==> src/rtl/uart_menu_ctrl_if.sv <==
// Bus bundle for uart_menu_ctrl: rx/tx handshakes, ROM port, message table,
// toggle outputs, status. master = controller side, slave = environment.
interface uart_menu_ctrl_if #(
  parameter int NUM_MSG = 4,
  parameter int NUM_OUT = 2,
  parameter int ADDR_W  = 10
);
  logic                      rx_done_tick;
  logic [7:0]                rx_data;
  logic                      tx_start;
  logic [7:0]                tx_din;
  logic                      tx_done_tick;
  logic [ADDR_W-1:0]         rom_addr;
  logic [7:0]                rom_dout;
  logic [NUM_MSG*ADDR_W-1:0] msg_start;
  logic [NUM_MSG*ADDR_W-1:0] msg_stop;
  logic [NUM_OUT-1:0]        ctrl_out;
  logic                      busy;
  logic                      timeout_err;

  modport master (
    input  rx_done_tick, rx_data,
    input  tx_done_tick, rom_dout,
    input  msg_start, msg_stop,
    output tx_start, tx_din, rom_addr,
    output ctrl_out, busy, timeout_err
  );

  modport slave (
    output rx_done_tick, rx_data,
    output tx_done_tick, rom_dout,
    output msg_start, msg_stop,
    input  tx_start, tx_din, rom_addr,
    input  ctrl_out, busy, timeout_err
  );
endinterface

==> src/rtl/uart_menu_ctrl.sv <==
// UART menu controller: streams ROM messages to uart_tx, decodes rx commands.
// Ports: clk, reset (async high), bus (uart_menu_ctrl_if.master).
module uart_menu_ctrl #(
  parameter int                 NUM_MSG     = 4,
  parameter int                 NUM_OUT     = 2,
  parameter int                 ADDR_W      = 10,
  parameter logic [7:0]         BASE_CHAR   = 8'h31,
  parameter int                 TIMEOUT_CYC = 100000000,
  parameter bit                 BOOT_MSG_EN = 1'b1,
  parameter logic [NUM_OUT-1:0] OUT_INIT    = '0
) (
  input  logic             clk,
  input  logic             reset,
  uart_menu_ctrl_if.master bus
);

  localparam int IDX_W = (NUM_MSG > 1) ? $clog2(NUM_MSG) : 1;
  localparam int CNT_W = (TIMEOUT_CYC > 1) ? $clog2(TIMEOUT_CYC) : 1;
  localparam logic [8:0] N_MSG = 9'(NUM_MSG);
  localparam logic [8:0] N_END = 9'(NUM_MSG + NUM_OUT);
  localparam logic [CNT_W-1:0] CNT_LAST = CNT_W'(TIMEOUT_CYC - 1);

  typedef enum logic [2:0] {
    S_CMD,
    S_ADDR,
    S_WAIT,
    S_LOAD,
    S_START,
    S_SEND,
    S_NEXT
  } state_e;

  localparam state_e RST_STATE = BOOT_MSG_EN ? S_ADDR : S_CMD;

  state_e             state_q, state_d;
  logic [ADDR_W-1:0]  addr_q, addr_d;
  logic [ADDR_W-1:0]  stop_q, stop_d;
  logic [7:0]         din_q, din_d;
  logic [IDX_W-1:0]   sel_q, sel_d;
  logic [CNT_W-1:0]   cnt_q, cnt_d;
  logic               abort_q, abort_d;
  logic [NUM_OUT-1:0] ctrl_q, ctrl_d;

  logic       tx_start;
  logic       to_err;
  logic [7:0] idx;
  logic [7:0] oidx;

  assign idx  = bus.rx_data - BASE_CHAR;
  assign oidx = idx - N_MSG[7:0];

  always_comb begin
    state_d  = state_q;
    addr_d   = addr_q;
    stop_d   = stop_q;
    din_d    = din_q;
    sel_d    = sel_q;
    cnt_d    = cnt_q;
    abort_d  = abort_q;
    ctrl_d   = ctrl_q;
    tx_start = 1'b0;
    to_err   = 1'b0;

    // ESC is the only byte honoured while a message is in flight
    if (state_q != S_CMD && bus.rx_done_tick &&
        bus.rx_data == 8'h1B) begin
      abort_d = 1'b1;
    end

    unique case (state_q)
      S_CMD: begin
        if (bus.rx_done_tick) begin
          if ({1'b0, idx} < N_MSG) begin
            sel_d   = IDX_W'(idx);
            state_d = S_ADDR;
          end else if ({1'b0, idx} < N_END) begin
            ctrl_d = ctrl_q ^ (NUM_OUT'(1) << oidx);
          end else if (bus.rx_data == 8'h3F) begin
            sel_d   = '0;
            state_d = S_ADDR;
          end
        end
      end
      S_ADDR: begin
        // table is sampled here once per message
        addr_d  = bus.msg_start[sel_q*ADDR_W +: ADDR_W];
        stop_d  = bus.msg_stop[sel_q*ADDR_W +: ADDR_W];
        state_d = S_WAIT;
      end
      S_WAIT: begin
        state_d = S_LOAD;
      end
      S_LOAD: begin
        din_d   = bus.rom_dout;
        state_d = S_START;
      end
      S_START: begin
        tx_start = 1'b1;
        cnt_d    = '0;
        state_d  = S_SEND;
      end
      S_SEND: begin
        if (bus.tx_done_tick) begin
          state_d = S_NEXT;
        end else if (cnt_q == CNT_LAST) begin
          to_err  = 1'b1;
          abort_d = 1'b0;
          state_d = S_CMD;
        end else begin
          cnt_d = cnt_q + 1'b1;
        end
      end
      S_NEXT: begin
        // stop < start ends after the first byte
        if (abort_q || addr_q >= stop_q) begin
          abort_d = 1'b0;
          state_d = S_CMD;
        end else begin
          addr_d  = (addr_q == '1) ? addr_q : addr_q + 1'b1;
          state_d = S_WAIT;
        end
      end
      default: begin
        state_d = S_CMD;
      end
    endcase
  end

  always_ff @(posedge clk or posedge reset) begin
    if (reset) begin
      state_q <= RST_STATE;
      addr_q  <= '0;
      stop_q  <= '0;
      din_q   <= '0;
      sel_q   <= '0;
      cnt_q   <= '0;
      abort_q <= 1'b0;
      ctrl_q  <= OUT_INIT;
    end else begin
      state_q <= state_d;
      addr_q  <= addr_d;
      stop_q  <= stop_d;
      din_q   <= din_d;
      sel_q   <= sel_d;
      cnt_q   <= cnt_d;
      abort_q <= abort_d;
      ctrl_q  <= ctrl_d;
    end
  end

  assign bus.tx_start    = tx_start;
  assign bus.tx_din      = din_q;
  assign bus.rom_addr    = addr_q;
  assign bus.ctrl_out    = ctrl_q;
  assign bus.busy        = (state_q != S_CMD);
  assign bus.timeout_err = to_err;

endmodule
==> src/flat_wrapper.sv <==
// flat-port wrapper written by rule: the top's interface ports become plain ports
module uart_menu_ctrl_flat 
#(
  parameter int                 NUM_MSG     = 4,
  parameter int                 NUM_OUT     = 2,
  parameter int                 ADDR_W      = 10,
  parameter logic [7:0]         BASE_CHAR   = 8'h31,
  parameter int                 TIMEOUT_CYC = 100000000,
  parameter bit                 BOOT_MSG_EN = 1'b1,
  parameter logic [NUM_OUT-1:0] OUT_INIT    = '0
)
  (clk, reset, bus_rx_done_tick, bus_rx_data, bus_tx_done_tick, bus_rom_dout, bus_msg_start, bus_msg_stop, bus_tx_start, bus_tx_din, bus_rom_addr, bus_ctrl_out, bus_busy, bus_timeout_err);
  uart_menu_ctrl_if #(.NUM_MSG(NUM_MSG), .NUM_OUT(NUM_OUT), .ADDR_W(ADDR_W)) bus_i ();
  input  logic clk;
  input  logic reset;
  input wire logic [$bits(bus_i.rx_done_tick)-1:0] bus_rx_done_tick;
  input wire logic [$bits(bus_i.rx_data)-1:0] bus_rx_data;
  input wire logic [$bits(bus_i.tx_done_tick)-1:0] bus_tx_done_tick;
  input wire logic [$bits(bus_i.rom_dout)-1:0] bus_rom_dout;
  input wire logic [$bits(bus_i.msg_start)-1:0] bus_msg_start;
  input wire logic [$bits(bus_i.msg_stop)-1:0] bus_msg_stop;
  output wire logic [$bits(bus_i.tx_start)-1:0] bus_tx_start;
  output wire logic [$bits(bus_i.tx_din)-1:0] bus_tx_din;
  output wire logic [$bits(bus_i.rom_addr)-1:0] bus_rom_addr;
  output wire logic [$bits(bus_i.ctrl_out)-1:0] bus_ctrl_out;
  output wire logic [$bits(bus_i.busy)-1:0] bus_busy;
  output wire logic [$bits(bus_i.timeout_err)-1:0] bus_timeout_err;
  assign bus_i.rx_done_tick = bus_rx_done_tick;
  assign bus_i.rx_data = bus_rx_data;
  assign bus_i.tx_done_tick = bus_tx_done_tick;
  assign bus_i.rom_dout = bus_rom_dout;
  assign bus_i.msg_start = bus_msg_start;
  assign bus_i.msg_stop = bus_msg_stop;
  assign bus_tx_start = bus_i.tx_start;
  assign bus_tx_din = bus_i.tx_din;
  assign bus_rom_addr = bus_i.rom_addr;
  assign bus_ctrl_out = bus_i.ctrl_out;
  assign bus_busy = bus_i.busy;
  assign bus_timeout_err = bus_i.timeout_err;
  uart_menu_ctrl #(.NUM_MSG(NUM_MSG), .NUM_OUT(NUM_OUT), .ADDR_W(ADDR_W), .BASE_CHAR(BASE_CHAR), .TIMEOUT_CYC(TIMEOUT_CYC), .BOOT_MSG_EN(BOOT_MSG_EN), .OUT_INIT(OUT_INIT)) u_core (.clk(clk), .reset(reset), .bus(bus_i));
endmodule
==> config.mk <==
export PLATFORM = asap7
export DESIGN_NAME = uart_menu_ctrl_flat
export DESIGN_NICKNAME = d
export VERILOG_FILES = /design/src/rtl/uart_menu_ctrl_if.sv /design/src/rtl/uart_menu_ctrl.sv /design/src/flat_wrapper.sv
export SDC_FILE = /design/constraint.sdc
export NUM_CORES = 1
export LEC_CHECK = 0
export BUFFER_PORTS_ARGS = -buffer_cell BUFx2_ASAP7_75t_R
export CAP_MARGIN = 20
export CORE_MARGIN = 1.5
export CORE_UTILIZATION = 35
export CORNER = BC
export DETAILED_ROUTE_END_ITERATION = 10
export SYNTH_ARGS = -nofsm -noshare
export SYNTH_HDL_FRONTEND = slang
export SYNTH_SLANG_ARGS = --single-unit
==> constraint.sdc <==
# times in ps, capacitances in fF
create_clock -name clk -period 600 [get_ports clk]
set_clock_uncertainty 10 [all_clocks]
set_input_delay 150 -clock clk [delete_from_list [all_inputs] [get_ports clk]]
set_output_delay 150 -clock clk [all_outputs]
set_load 3 [all_outputs]
[After elaboration in Yosys (flattened, before gate mapping)]
Cells that the tools add are included.
Storage, ports and cells
  word-level logic and storage cells: 79
  output and inout port bits: 23
  input bits: 100
  flip-flop bits (word level): 63
Cells by class
  $lt $le $gt $ge: 3
  shift operators: 3
  mux-type cells: 26
  equal/unequal tests: 19
  reduce and logical (&&, ||, !) cells: 13
  add/subtract/negate cells: 4
  bitwise operators: 2
  multipliers: 1
Operator list (number)
  variable part select 40 x 7 -> 10 bit: 2
  two-way mux 27 bit: 2
  case mux 27 bit (2 select lines): 1
  adder 27 x 1 -> 27 bit, second input constant: 1
  == test 27 bit, second input constant: 1
  case mux 3 bit (7 select lines): 1
  two-way mux 10 bit: 2
  case mux 10 bit (2 select lines): 1
  two-way mux 3 bit: 6
  less-than comparator 8 x 3 -> 1 bit, second input constant: 2
  AND reduction 4 bit: 3
  adder 10 x 1 -> 10 bit, second input constant: 1
  == test 10 bit, second input constant: 1
  greater-or-equal comparator 10 bit: 1
  != test 2 bit, second input constant: 5
  == test 3 bit, second input constant: 3
  == test 8 x 5 -> 1 bit, second input constant: 1
  == test 8 x 6 -> 1 bit, second input constant: 1
  two-way mux 1 bit: 8
  two-way mux 2 bit: 4
  left shift 1 x 8 -> 2 bit, first input constant: 1
  subtractor 8 x 3 -> 8 bit, second input constant: 1
  subtractor 8 x 6 -> 8 bit, second input constant: 1
  == test 3 x 2 -> 1 bit, second input constant: 2
  14 further kinds: 19

[Longest topological paths before layout]
Gate-level depths: netlist (run 1).
  word-level depth: 7
  gate-level depth with buffers: 9
  gate-level depth less buffers: 8

[Worst setup path before layout (run 1)]
OpenSTA, ideal clock, no wires.
  kind: in2reg
  start: input port bus_tx_done_tick
  end: register u_core.cnt_q[25]
  arrival time: 361.0 ps
  path slack: 214.2 ps
  data required time: 575.2 ps
  library setup time: 14.8 ps
  buffers on the path: 1
  stages on the path: 8
  cells stage by stage: OR4x1 AO31x2 AO21x2 OR5x2 OR5x1 BUFx6f OAI21x1 AND3x2
On the way
  word-level cells in the longest chain between the ends: 2
Ends and longest elaborated chain
  start, declared: line flat_wrapper.sv:18  | input wire logic [$bits(bus_i.tx_done_tick)-1:0] bus_tx_done_tick;
  != test 2 bit (no source line)
  AND reduction 3 bit (no source line)
  end signal, assigned: line uart_menu_ctrl.sv:145  | cnt_q <= cnt_d;
  end, declared: line uart_menu_ctrl.sv:40  | logic [CNT_W-1:0] cnt_q, cnt_d;
Every way passes these cells.
A chain may end at the register's enable or synchronous reset.

[Worst setup path after layout (run 1)]
  start: register u_core.state_q[1]
  end: output port bus_tx_start
On the way
  word-level cells in the longest chain between the ends: 2
Ends and longest elaborated chain
  start, declared: line uart_menu_ctrl.sv:35  | state_e state_q, state_d;
  start signal, assigned: line uart_menu_ctrl.sv:140  | state_q <= state_d;
  == test 3 bit: line uart_menu_ctrl.sv:70  | unique case (state_q)
  two-way mux 1 bit: line uart_menu_ctrl.sv:70
  end, declared: line flat_wrapper.sv:22  | output wire logic [$bits(bus_i.tx_start)-1:0] bus_tx_start;
Every way passes these cells.

==> flow_summary.json, run 1 <==
{
  "post-cts-setup-buffer-count": 0,
  "die_y_um": 16.5,
  "power_frac_seq_pct": 32.2,
  "crit_chain": "INVx1 > OR3x1 > INVx1 > BUFx2",
  "viasPerCell": 6.68,
  "grt_pass1_wl_um": 2400,
  "crit_top_cell": "INVx1",
  "design.die.area_sq_um": 272,
  "setup_viol_count_final": 0,
  "status": "complete, no violations",
  "crit_type": "reg -> out",
  "worstHoldPathType": "reg -> reg",
  "yosysMostFrequentCell": "INVx1",
  "maxCapViolations": 0,
  "clockPowerShare_pct": 16.3,
  "cp-start-kind": "flip-flop",
  "layout_min_cycle_time_ps": 427,
  "nFillCells": 963,
  "finalHoldViolCount": 0,
  "critPathLaunch": "u_core.state_q[1]",
  "cts_sinks": 63,
  "vias": 5149,
  "m2_length_um": 577,
  "cts_tree": "built",
  "overflow": 0,
  "grt_use_total_pct": 6.90,
  "place_inst": 758,
  "min_path_cells": 1,
  "rows": 49,
  "wl_m4_um": 137,
  "ctsHoldBuffers": 0,
  "synth_common_cells": "INVx1, DFFASRHQNx1, NAND2x1, OA211x2, OR3x1",
  "placement.io_buffers": 122,
  "start_util_pct": 35.8,
  "avgRoutedWirePerCell_um": 2.00,
  "p_int_w": 0.000448,
  "crit-reg2reg-launch": "u_core.state_q[1]",
  "wl_m3_um": 720,
  "p_sw_w": 0.000302,
  "numCtsBuffers": 9,
  "first_iter_violations": 105,
  "ant_nets": 0,
  "clk_pin_slew_ps": 14,
  "slowest_delay_ps": 71,
  "nets": 771,
  "synth_area_per_cell_sq_um": 0.127,
  "worstPathRequired_ps": 440,
  "async_flop_share_pct": 100,
  "gp_congestion": 0.546,
  "worstSkewPairLatency_ps": 46,
  "ir_worst_vdd_v": 0.00206,
  "switching_share_pct": 40.3,
  "yosysTopAreaCellShare_pct": 37.5,
  "yosysTopAreaCell": "DFFASRHQNx1",
  "core_area_sq_um": 178,
  "wirelength_um": 1540,
  "dieWidth_um": 16.5,
  "critPathCaptureType": "primary output",
  "h-tree-depth": 3,
  "first_global_vias": 4853,
  "finalSetupTns_ps": 0,
  "dp_slack_ps": 169,
  "synth_cells": 500,
  "drive_gt1_share_pct": 40.1,
  "cpMaxStageDelayCell": "OR3x1",
  "cts_buffer_depth": 2,
  "io_pins": 123,
  "area_growth_pct": 22.3,
  "rr_worst_depth": 7,
  "hpwl_um": 1220,
  "max_freq_ghz": 2.34,
  "power_density_nw_per_um2": 9630,
  "combPwrFrac_pct": 51.5,
  "drc_errors": 0,
  "leakage_nw": 40.6,
  "yosysWarningCount": 1,
  "slew_headroom_pct": 32.4,
  "cts_root_buffer": "BUFx4",
  "ys_seq_area_share_pct": 37.5,
  "drv_slew": 0,
  "diodes": 0,
  "min_from": "u_core.stop_q[0]",
  "fin_crit_sh_pct": 71.1,
  "dr.pass1.iters": 4,
  "synth-seq-cells": 63,
  "final_cells": 771,
  "rsz0062_at_grt": "no",
  "synth_ff_type": "DFFASRHQNx1",
  "cp_max_fo": 29,
  "tightestPinTransition_ps": 216,
  "cp_data_arrival_time_ps": 267,
  "cts_resized": 0,
  "synthTopCellsByArea": "DFFASRHQNx1, OA211x2, NAND2x1, INVx1, OR3x1",
  "setup_ws_ps": 173,
  "synth_cell_type_count": 36,
  "syn_area_sq_um": 63.7,
  "grt_max_degree": 64
}
kinds of logic (layout without fill, tap and decap cells):
group,Yosys count,count (layout),share of synthesized area [%]
compound gates,118,118,21.1
other cells,1,63,0.0686
xor+xnor,15,15,3.77
flops,63,63,37.5
fa+ha+maj,3,3,0.618
buf+inv,101,212,8.42
simple gates,199,199,28.5
power by group through the flow:
| stage | Combinational, W | Sequential, W | Clock (W) |
|---|---|---|---|
| global placement | 0.000385 | 0.000244 | 0 |
| finish | 0.000386 | 0.000242 | 0.000122 |
| CTS | 0.000389 | 0.000242 | 0.000123 |
| floorplan | 0.000339 | 0.000226 | 0 |
| global route | 0.000405 | 0.000245 | 0.000128 |
| detailed placement | 0.000388 | 0.000245 | 0 |
registers in the layout, indices dropped and copies added, names as in the netlist:
signal / cells
u_core.cnt_q: 27
u_core.bus.rom_addr: 10
u_core.stop_q: 10
u_core.bus.tx_din: 8
u_core.state_q: 3
u_core.bus.ctrl_out: 2
u_core.sel_q: 2
u_core.abort_q: 1
metal layers:
layer	part of all wire, %	up-vias	global-route usage [%]
M7	0	-	0
M6	0	0	0
M5	7.0	0	3.02
M4	8.9	100	2.42
M3	47	303	13.3
M2	37	2750	15.1
M1	-	1996	-
metrics by stage:
| stage | util, % | total power [W] | hold WS, ps | cell area (sq um) |
|---|---|---|---|---|
| 6_report | 43.8 | 0.000751 | 29.4 | 77.9 |
| 5_1_grt | 43.8 | 0.000778 | 30.2 | 77.9 |
| 4_1_cts | 43.8 | 0.000754 | 29.5 | 77.9 |
| 3_5_place_dp | 42.9 | 0.000633 | 29.2 | 76.3 |
| 3_3_place_gp | 42.9 | 0.000629 | 28.4 | 76.3 |
| 2_1_floorplan | - | 0.000565 | 26.7 | 66.5 |
cell usage in the layout (no fill, tap or decap), drive strengths merged, types with 5 or more instances in the layout:
cell type    n
OR4          5
AO21        19
DFFASRHQN   63
BUF        136
INV         76
OAI21       23
XNOR2        7
XOR2         8
OR3         40
AO32         8
TIEHI       63
NAND2       50
AND4         8
OR5         11
OR2         26
OA21        16
NOR2         9
AND3        25
OA211       42
AND2        22
worst max-delay path: cells and delay by family (launching register included):
| kind | cells | cell delay, ps |
|---|---|---|
| DFF | 1 | 66 |
| and+or+nand+nor | 1 | 71 |
| buffers and inverters | 3 | 79 |
final cells by class:
class	count	area [sq um]	area share, %
Tie cell	63	2.76	3.54
Inverter	76	3.34	4.28
Clock buffer	13	1.68	2.15
Timing Repair Buffer	123	8.98	11.5
Sequential cell	63	23.9	30.6
Multi-Input combinational cell	335	34.5	44.2
Tap cell	98	2.86	3.67
final timing paths:
path | slack, ps | endpoint
setup / recovery | 173 | bus_tx_start
hold / removal | 29 | u_core.stop_q[0]
setup reg to reg | 207 | u_core.cnt_q[20]
hold reg to reg | 29 | u_core.stop_q[0]
max in group asynchronous | 354 | u_core.state_q[0]
min in group asynchronous | 137 | u_core.bus.tx_din[0]
Note: power is estimated with default switching activity, not from simulation.
==> inputs of run 2 (changes only) <==
==> constraint.sdc (replaced) <==
# times in ps, capacitances in fF
create_clock -name clk -period 430 [get_ports clk]
set_clock_uncertainty 10 [all_clocks]
set_input_delay 107.5 -clock clk [delete_from_list [all_inputs] [get_ports clk]]
set_output_delay 107.5 -clock clk [all_outputs]
set_load 3 [all_outputs]
==> flow_summary.json, run 2 (same netlist as run 1, synthesis figures left out) <==
{
  "cp_max_fo": 5,
  "viasPerCell": 6.77,
  "vias": 5239,
  "drive_gt1_share_pct": 40.4,
  "core_area_sq_um": 178,
  "cp_data_arrival_time_ps": 241,
  "power_density_nw_per_um2": 13400,
  "cts_sinks": 63,
  "setup_viol_count_final": 0,
  "power_frac_seq_pct": 31.3,
  "leakage_nw": 40.9,
  "layout_commonest_cell": "BUFx2",
  "overflow": 0,
  "critPathBufInv": 1,
  "slew_headroom_pct": 46.9,
  "crit_chain": "OR5x1 > NOR3x1 > AND3x1 > AND4x1 > BUFx2",
  "worstSkewPairLatency_ps": 46,
  "cts_tree": "built",
  "switching_share_pct": 40.2,
  "wl_m4_um": 129,
  "ir_worst_vdd_v": 0.00313,
  "worstPathRequired_ps": 313,
  "critPathCaptureType": "primary output",
  "rows": 49,
  "placement.io_buffers": 122,
  "fin_area_sq_um": 78.2,
  "maxCapViolations": 0,
  "register_area_sq_um": 23.9,
  "combPwrFrac_pct": 52.5,
  "first_iter_violations": 156,
  "numCtsBuffers": 9,
  "hpwl_um": 1220,
  "cts_resized": 0,
  "dieWidth_um": 16.5,
  "gp_congestion": 0.549,
  "post-cts-setup-buffer-count": 0,
  "ant_nets": 0,
  "rsz0062_at_grt": "no",
  "slowest_delay_ps": 55,
  "crit_cells": 5,
  "avgRoutedWirePerCell_um": 2.03,
  "fin_crit_sh_pct": 83.4,
  "clk_pin_slew_ps": 15,
  "multiInputGateArea_sq_um": 34.5,
  "cpLargestDelayFamily": "simple AND/OR/NAND/NOR gates",
  "dr.pass1.iters": 4,
  "wl_m3_um": 718,
  "drc_errors": 0,
  "largest_reg_flops": 27,
  "rr_worst_depth": 8,
  "ctsHoldBuffers": 0,
  "wirelength_um": 1570,
  "nFillCells": 910,
  "area_growth_pct": 22.7,
  "worstHoldPathType": "reg -> reg",
  "grt_max_degree": 73,
  "finalHoldViolCount": 0,
  "dpl_cell_area_sq_um": 76.5,
  "power.total_w": 0.00105,
  "clockPowerShare_pct": 16.2,
  "crit_type": "reg -> out",
  "m2_length_um": 606,
  "h-tree-depth": 3,
  "status": "complete, no violations",
  "layout_min_cycle_time_ps": 359,
  "cts_buffer_depth": 2,
  "design.die.area_sq_um": 272,
  "largest-register": "u_core.cnt_q",
  "start_util_pct": 35.8,
  "io_pins": 123,
  "cts_root_buffer": "BUFx4",
  "p_sw_w": 0.000422,
  "cpMaxStageDelayCell": "DFFASRHQNx1",
  "min_path_cells": 1,
  "max_freq_ghz": 2.79,
  "first_global_vias": 4934,
  "drv_slew": 0,
  "tightestPinTransition_ps": 170,
  "die_y_um": 16.5,
  "grt_pass1_wl_um": 2450,
  "mostFrequentLayoutCells": "BUFx2, INVx1, DFFASRHQNx1, TIEHIx1, NAND2x1",
  "nets": 774,
  "diodes": 0,
  "cp-start-kind": "flip-flop",
  "grt_use_total_pct": 7.04,
  "finalSetupTns_ps": 0,
  "p_int_w": 0.000627
}
run 2: final timing paths:
kind                                         from  slack (ps)              endpoint
worst max-delay path             u_core.cnt_q[20]          71       bus_timeout_err
worst min-delay path              u_core.cnt_q[7]          29       u_core.cnt_q[7]
worst max register to register  u_core.state_q[1]          72      u_core.cnt_q[20]
worst min register to register    u_core.cnt_q[7]          29       u_core.cnt_q[7]
max in group asynchronous                   reset         247       u_core.cnt_q[8]
min in group asynchronous                   reset          80  u_core.bus.tx_din[0]
run 2: metrics by stage:
stage / hold slack [ps] / setup slack, ps / instances / utilization (%)
finish: 29.0 / 71.5 / 774 / 44.0
CTS: 28.7 / 69.4 / 774 / 44.0
floorplan: 26.7 / 86.7 / 562 / -
detailed placement: 28.0 / 42.8 / 761 / 43.0
global placement: 28.3 / 44.6 / 761 / 43.0
global route: 30.7 / 62.2 / 774 / 44.0
run 2: final cells by class:
cell class / instances / area share (%)
Tie cell: 63 / 3.52
Tap cell: 98 / 3.65
Multi-Input combinational cell: 335 / 44.1
Inverter: 76 / 4.27
Clock buffer: 13 / 2.14
Timing Repair Buffer: 126 / 11.8
Sequential cell: 63 / 30.5
run 2: power groups by stage:
stage                     Sequential [W]  Clock, W  Combinational, W
after floorplan                 0.000316         0          0.000473
after global placement          0.000331         0          0.000548
after detailed placement        0.000333         0          0.000551
after CTS                       0.000328  0.000173          0.000553
after global routing            0.000333  0.000180          0.000576
final                           0.000329  0.000170          0.000550
run 2: layer usage:
layer	share of wire, %	track usage [%]	vias to the layer above
M2	39	15.5	2854
M4	8.2	2.51	100
M5	7.4	3.37	0
M7	0	0	-
M1	-	-	2002
M6	0	0	0
M3	46	13.3	283
==> inputs of run 3 (changes only) <==
==> constraint.sdc (replaced) <==
# times in ps, capacitances in fF
create_clock -name clk -period 365 [get_ports clk]
set_clock_uncertainty 10 [all_clocks]
set_input_delay 91.25 -clock clk [delete_from_list [all_inputs] [get_ports clk]]
set_output_delay 91.25 -clock clk [all_outputs]
set_load 3 [all_outputs]
==> flow_summary.json, run 3 (same netlist as run 1, synthesis figures left out) <==
{
  "status": "complete, no violations",
  "post-cts-setup-buffer-count": 0,
  "critPathLaunch": "u_core.cnt_q[20]",
  "dr.pass1.iters": 4,
  "slew_headroom_pct": 54.5,
  "power_density_nw_per_um2": 15900,
  "viasPerCell": 6.81,
  "first_global_vias": 5060,
  "overflow": 0,
  "worstSkewPairLatency_ps": 47,
  "cts_buffer_depth": 2,
  "power_frac_seq_pct": 30.2,
  "leakage_nw": 41.5,
  "h-tree-depth": 3,
  "worstPathRequired_ps": 264,
  "numCtsBuffers": 9,
  "maxCapViolations": 0,
  "placement.io_buffers": 122,
  "worstHoldPathType": "reg -> reg",
  "nFillCells": 927,
  "mostFrequentLayoutCells": "BUFx2, INVx1, DFFASRHQNx1, TIEHIx1, NAND2x1",
  "max_freq_ghz": 2.89,
  "grt_pass1_wl_um": 2510,
  "grt_use_total_pct": 7.24,
  "drive_gt1_share_pct": 40.9,
  "layout_commonest_cell": "BUFx2",
  "min_from": "u_core.cnt_q[7]",
  "wirelength_um": 1600,
  "dp_slack_ps": 3.59,
  "combPwrFrac_pct": 53.2,
  "finalSetupTns_ps": 0,
  "whs_ps": 28.4,
  "avgRoutedWirePerCell_um": 2.05,
  "crit_type": "reg -> out",
  "clk_pin_slew_ps": 16,
  "grt_max_degree": 73,
  "cts_tree": "built",
  "cp-start-kind": "flip-flop",
  "ant_nets": 0,
  "tightestPinTransition_ps": 146,
  "largest_reg_flops": 27,
  "cp_max_fo": 5,
  "clockPowerShare_pct": 16.6,
  "die_y_um": 16.5,
  "ir_worst_vdd_v": 0.00368,
  "drc_errors": 0,
  "switching_share_pct": 40.8,
  "hpwl_um": 1260,
  "cp_data_arrival_time_ps": 245,
  "setup_viol_count_final": 0,
  "rsz0062_at_grt": "no",
  "dieWidth_um": 16.5,
  "p_int_w": 0.000740,
  "nets": 777,
  "drv_slew": 0,
  "ctsHoldBuffers": 0,
  "crit-reg2reg-launch": "u_core.cnt_q[20]",
  "reg2reg_slack_ps": 40,
  "cts_root_buffer": "BUFx4",
  "core_area_sq_um": 178,
  "io_pins": 123,
  "p_sw_w": 0.000510,
  "setup_ws_ps": 19.2,
  "largest-register": "u_core.cnt_q",
  "area_growth_pct": 23.5,
  "design.die.area_sq_um": 272,
  "start_util_pct": 35.8,
  "layout_min_cycle_time_ps": 346,
  "postLayoutCoreUtil_pct": 44.2,
  "vias": 5315,
  "first_iter_violations": 117,
  "cts_resized": 0,
  "finalHoldViolCount": 0,
  "diodes": 0,
  "gp_congestion": 0.553,
  "fin_crit_sh_pct": 94.7,
  "rows": 49,
  "cts_sinks": 63,
  "critPathCaptureType": "primary output"
}
-- run 3: through the flow --
step,instance area [sq um],instances,total power [W]
6_report,78.7,780,0.00125
3_3_place_gp,76.9,764,0.00104
5_1_grt,78.7,780,0.00130
3_5_place_dp,76.9,764,0.00105
4_1_cts,78.7,780,0.00125
2_1_floorplan,66.5,562,0.000929
-- run 3: path summary, 6_finish.rpt --
kind,end,depth (start not counted)
max,bus_timeout_err,5
min,u_core.cnt_q[7],1
max reg2reg,u_core.cnt_q[20],8
min reg2reg,u_core.cnt_q[7],1
max in group asynchronous,u_core.state_q[0],3
min in group asynchronous,u_core.bus.tx_din[0],2
-- run 3: area by class of cell --
| type | instances | area (sq um) | share of cell area [%] |
|---|---|---|---|
| inverters | 76 | 3.34 | 4.24 |
| tie cells | 63 | 2.76 | 3.50 |
| repair buffers | 129 | 9.62 | 12.2 |
| multi-input cells | 335 | 34.5 | 43.8 |
| clock inverters | 2 | 0.146 | 0.185 |
| clock buffers | 14 | 1.65 | 2.09 |
| well taps | 98 | 2.86 | 3.63 |
| flip-flops and latches | 63 | 23.9 | 30.3 |
-- run 3: power groups by stage --
stage                     registers (W)  clock network (W)  logic [W]
after floorplan                0.000372                  0   0.000557
after global placement         0.000381                  0   0.000660
after detailed placement       0.000383                  0   0.000665
after CTS                      0.000377           0.000209   0.000667
after global routing           0.000382           0.000218   0.000697
final                          0.000377           0.000208   0.000665
-- run 3: critical path, cell delays in order (launching register included) --
cell	delay, ps
DFFASRHQNx1	56
OR5x1	45
NOR3x1	18
AND3x1	25
AND4x1	31
BUFx2	21
-- run 3: layer usage --
| layer | global-route usage, % | wire [um] | up-vias |
|---|---|---|---|
| M1 | - | - | 2011 |
| M6 | 0 | 0 | 2 |
| M4 | 2.50 | 132 | 101 |
| M5 | 3.59 | 117 | 2 |
| M2 | 15.5 | 598 | 2882 |
| M7 | 0 | 0 | - |
| M3 | 14.0 | 750 | 317 |
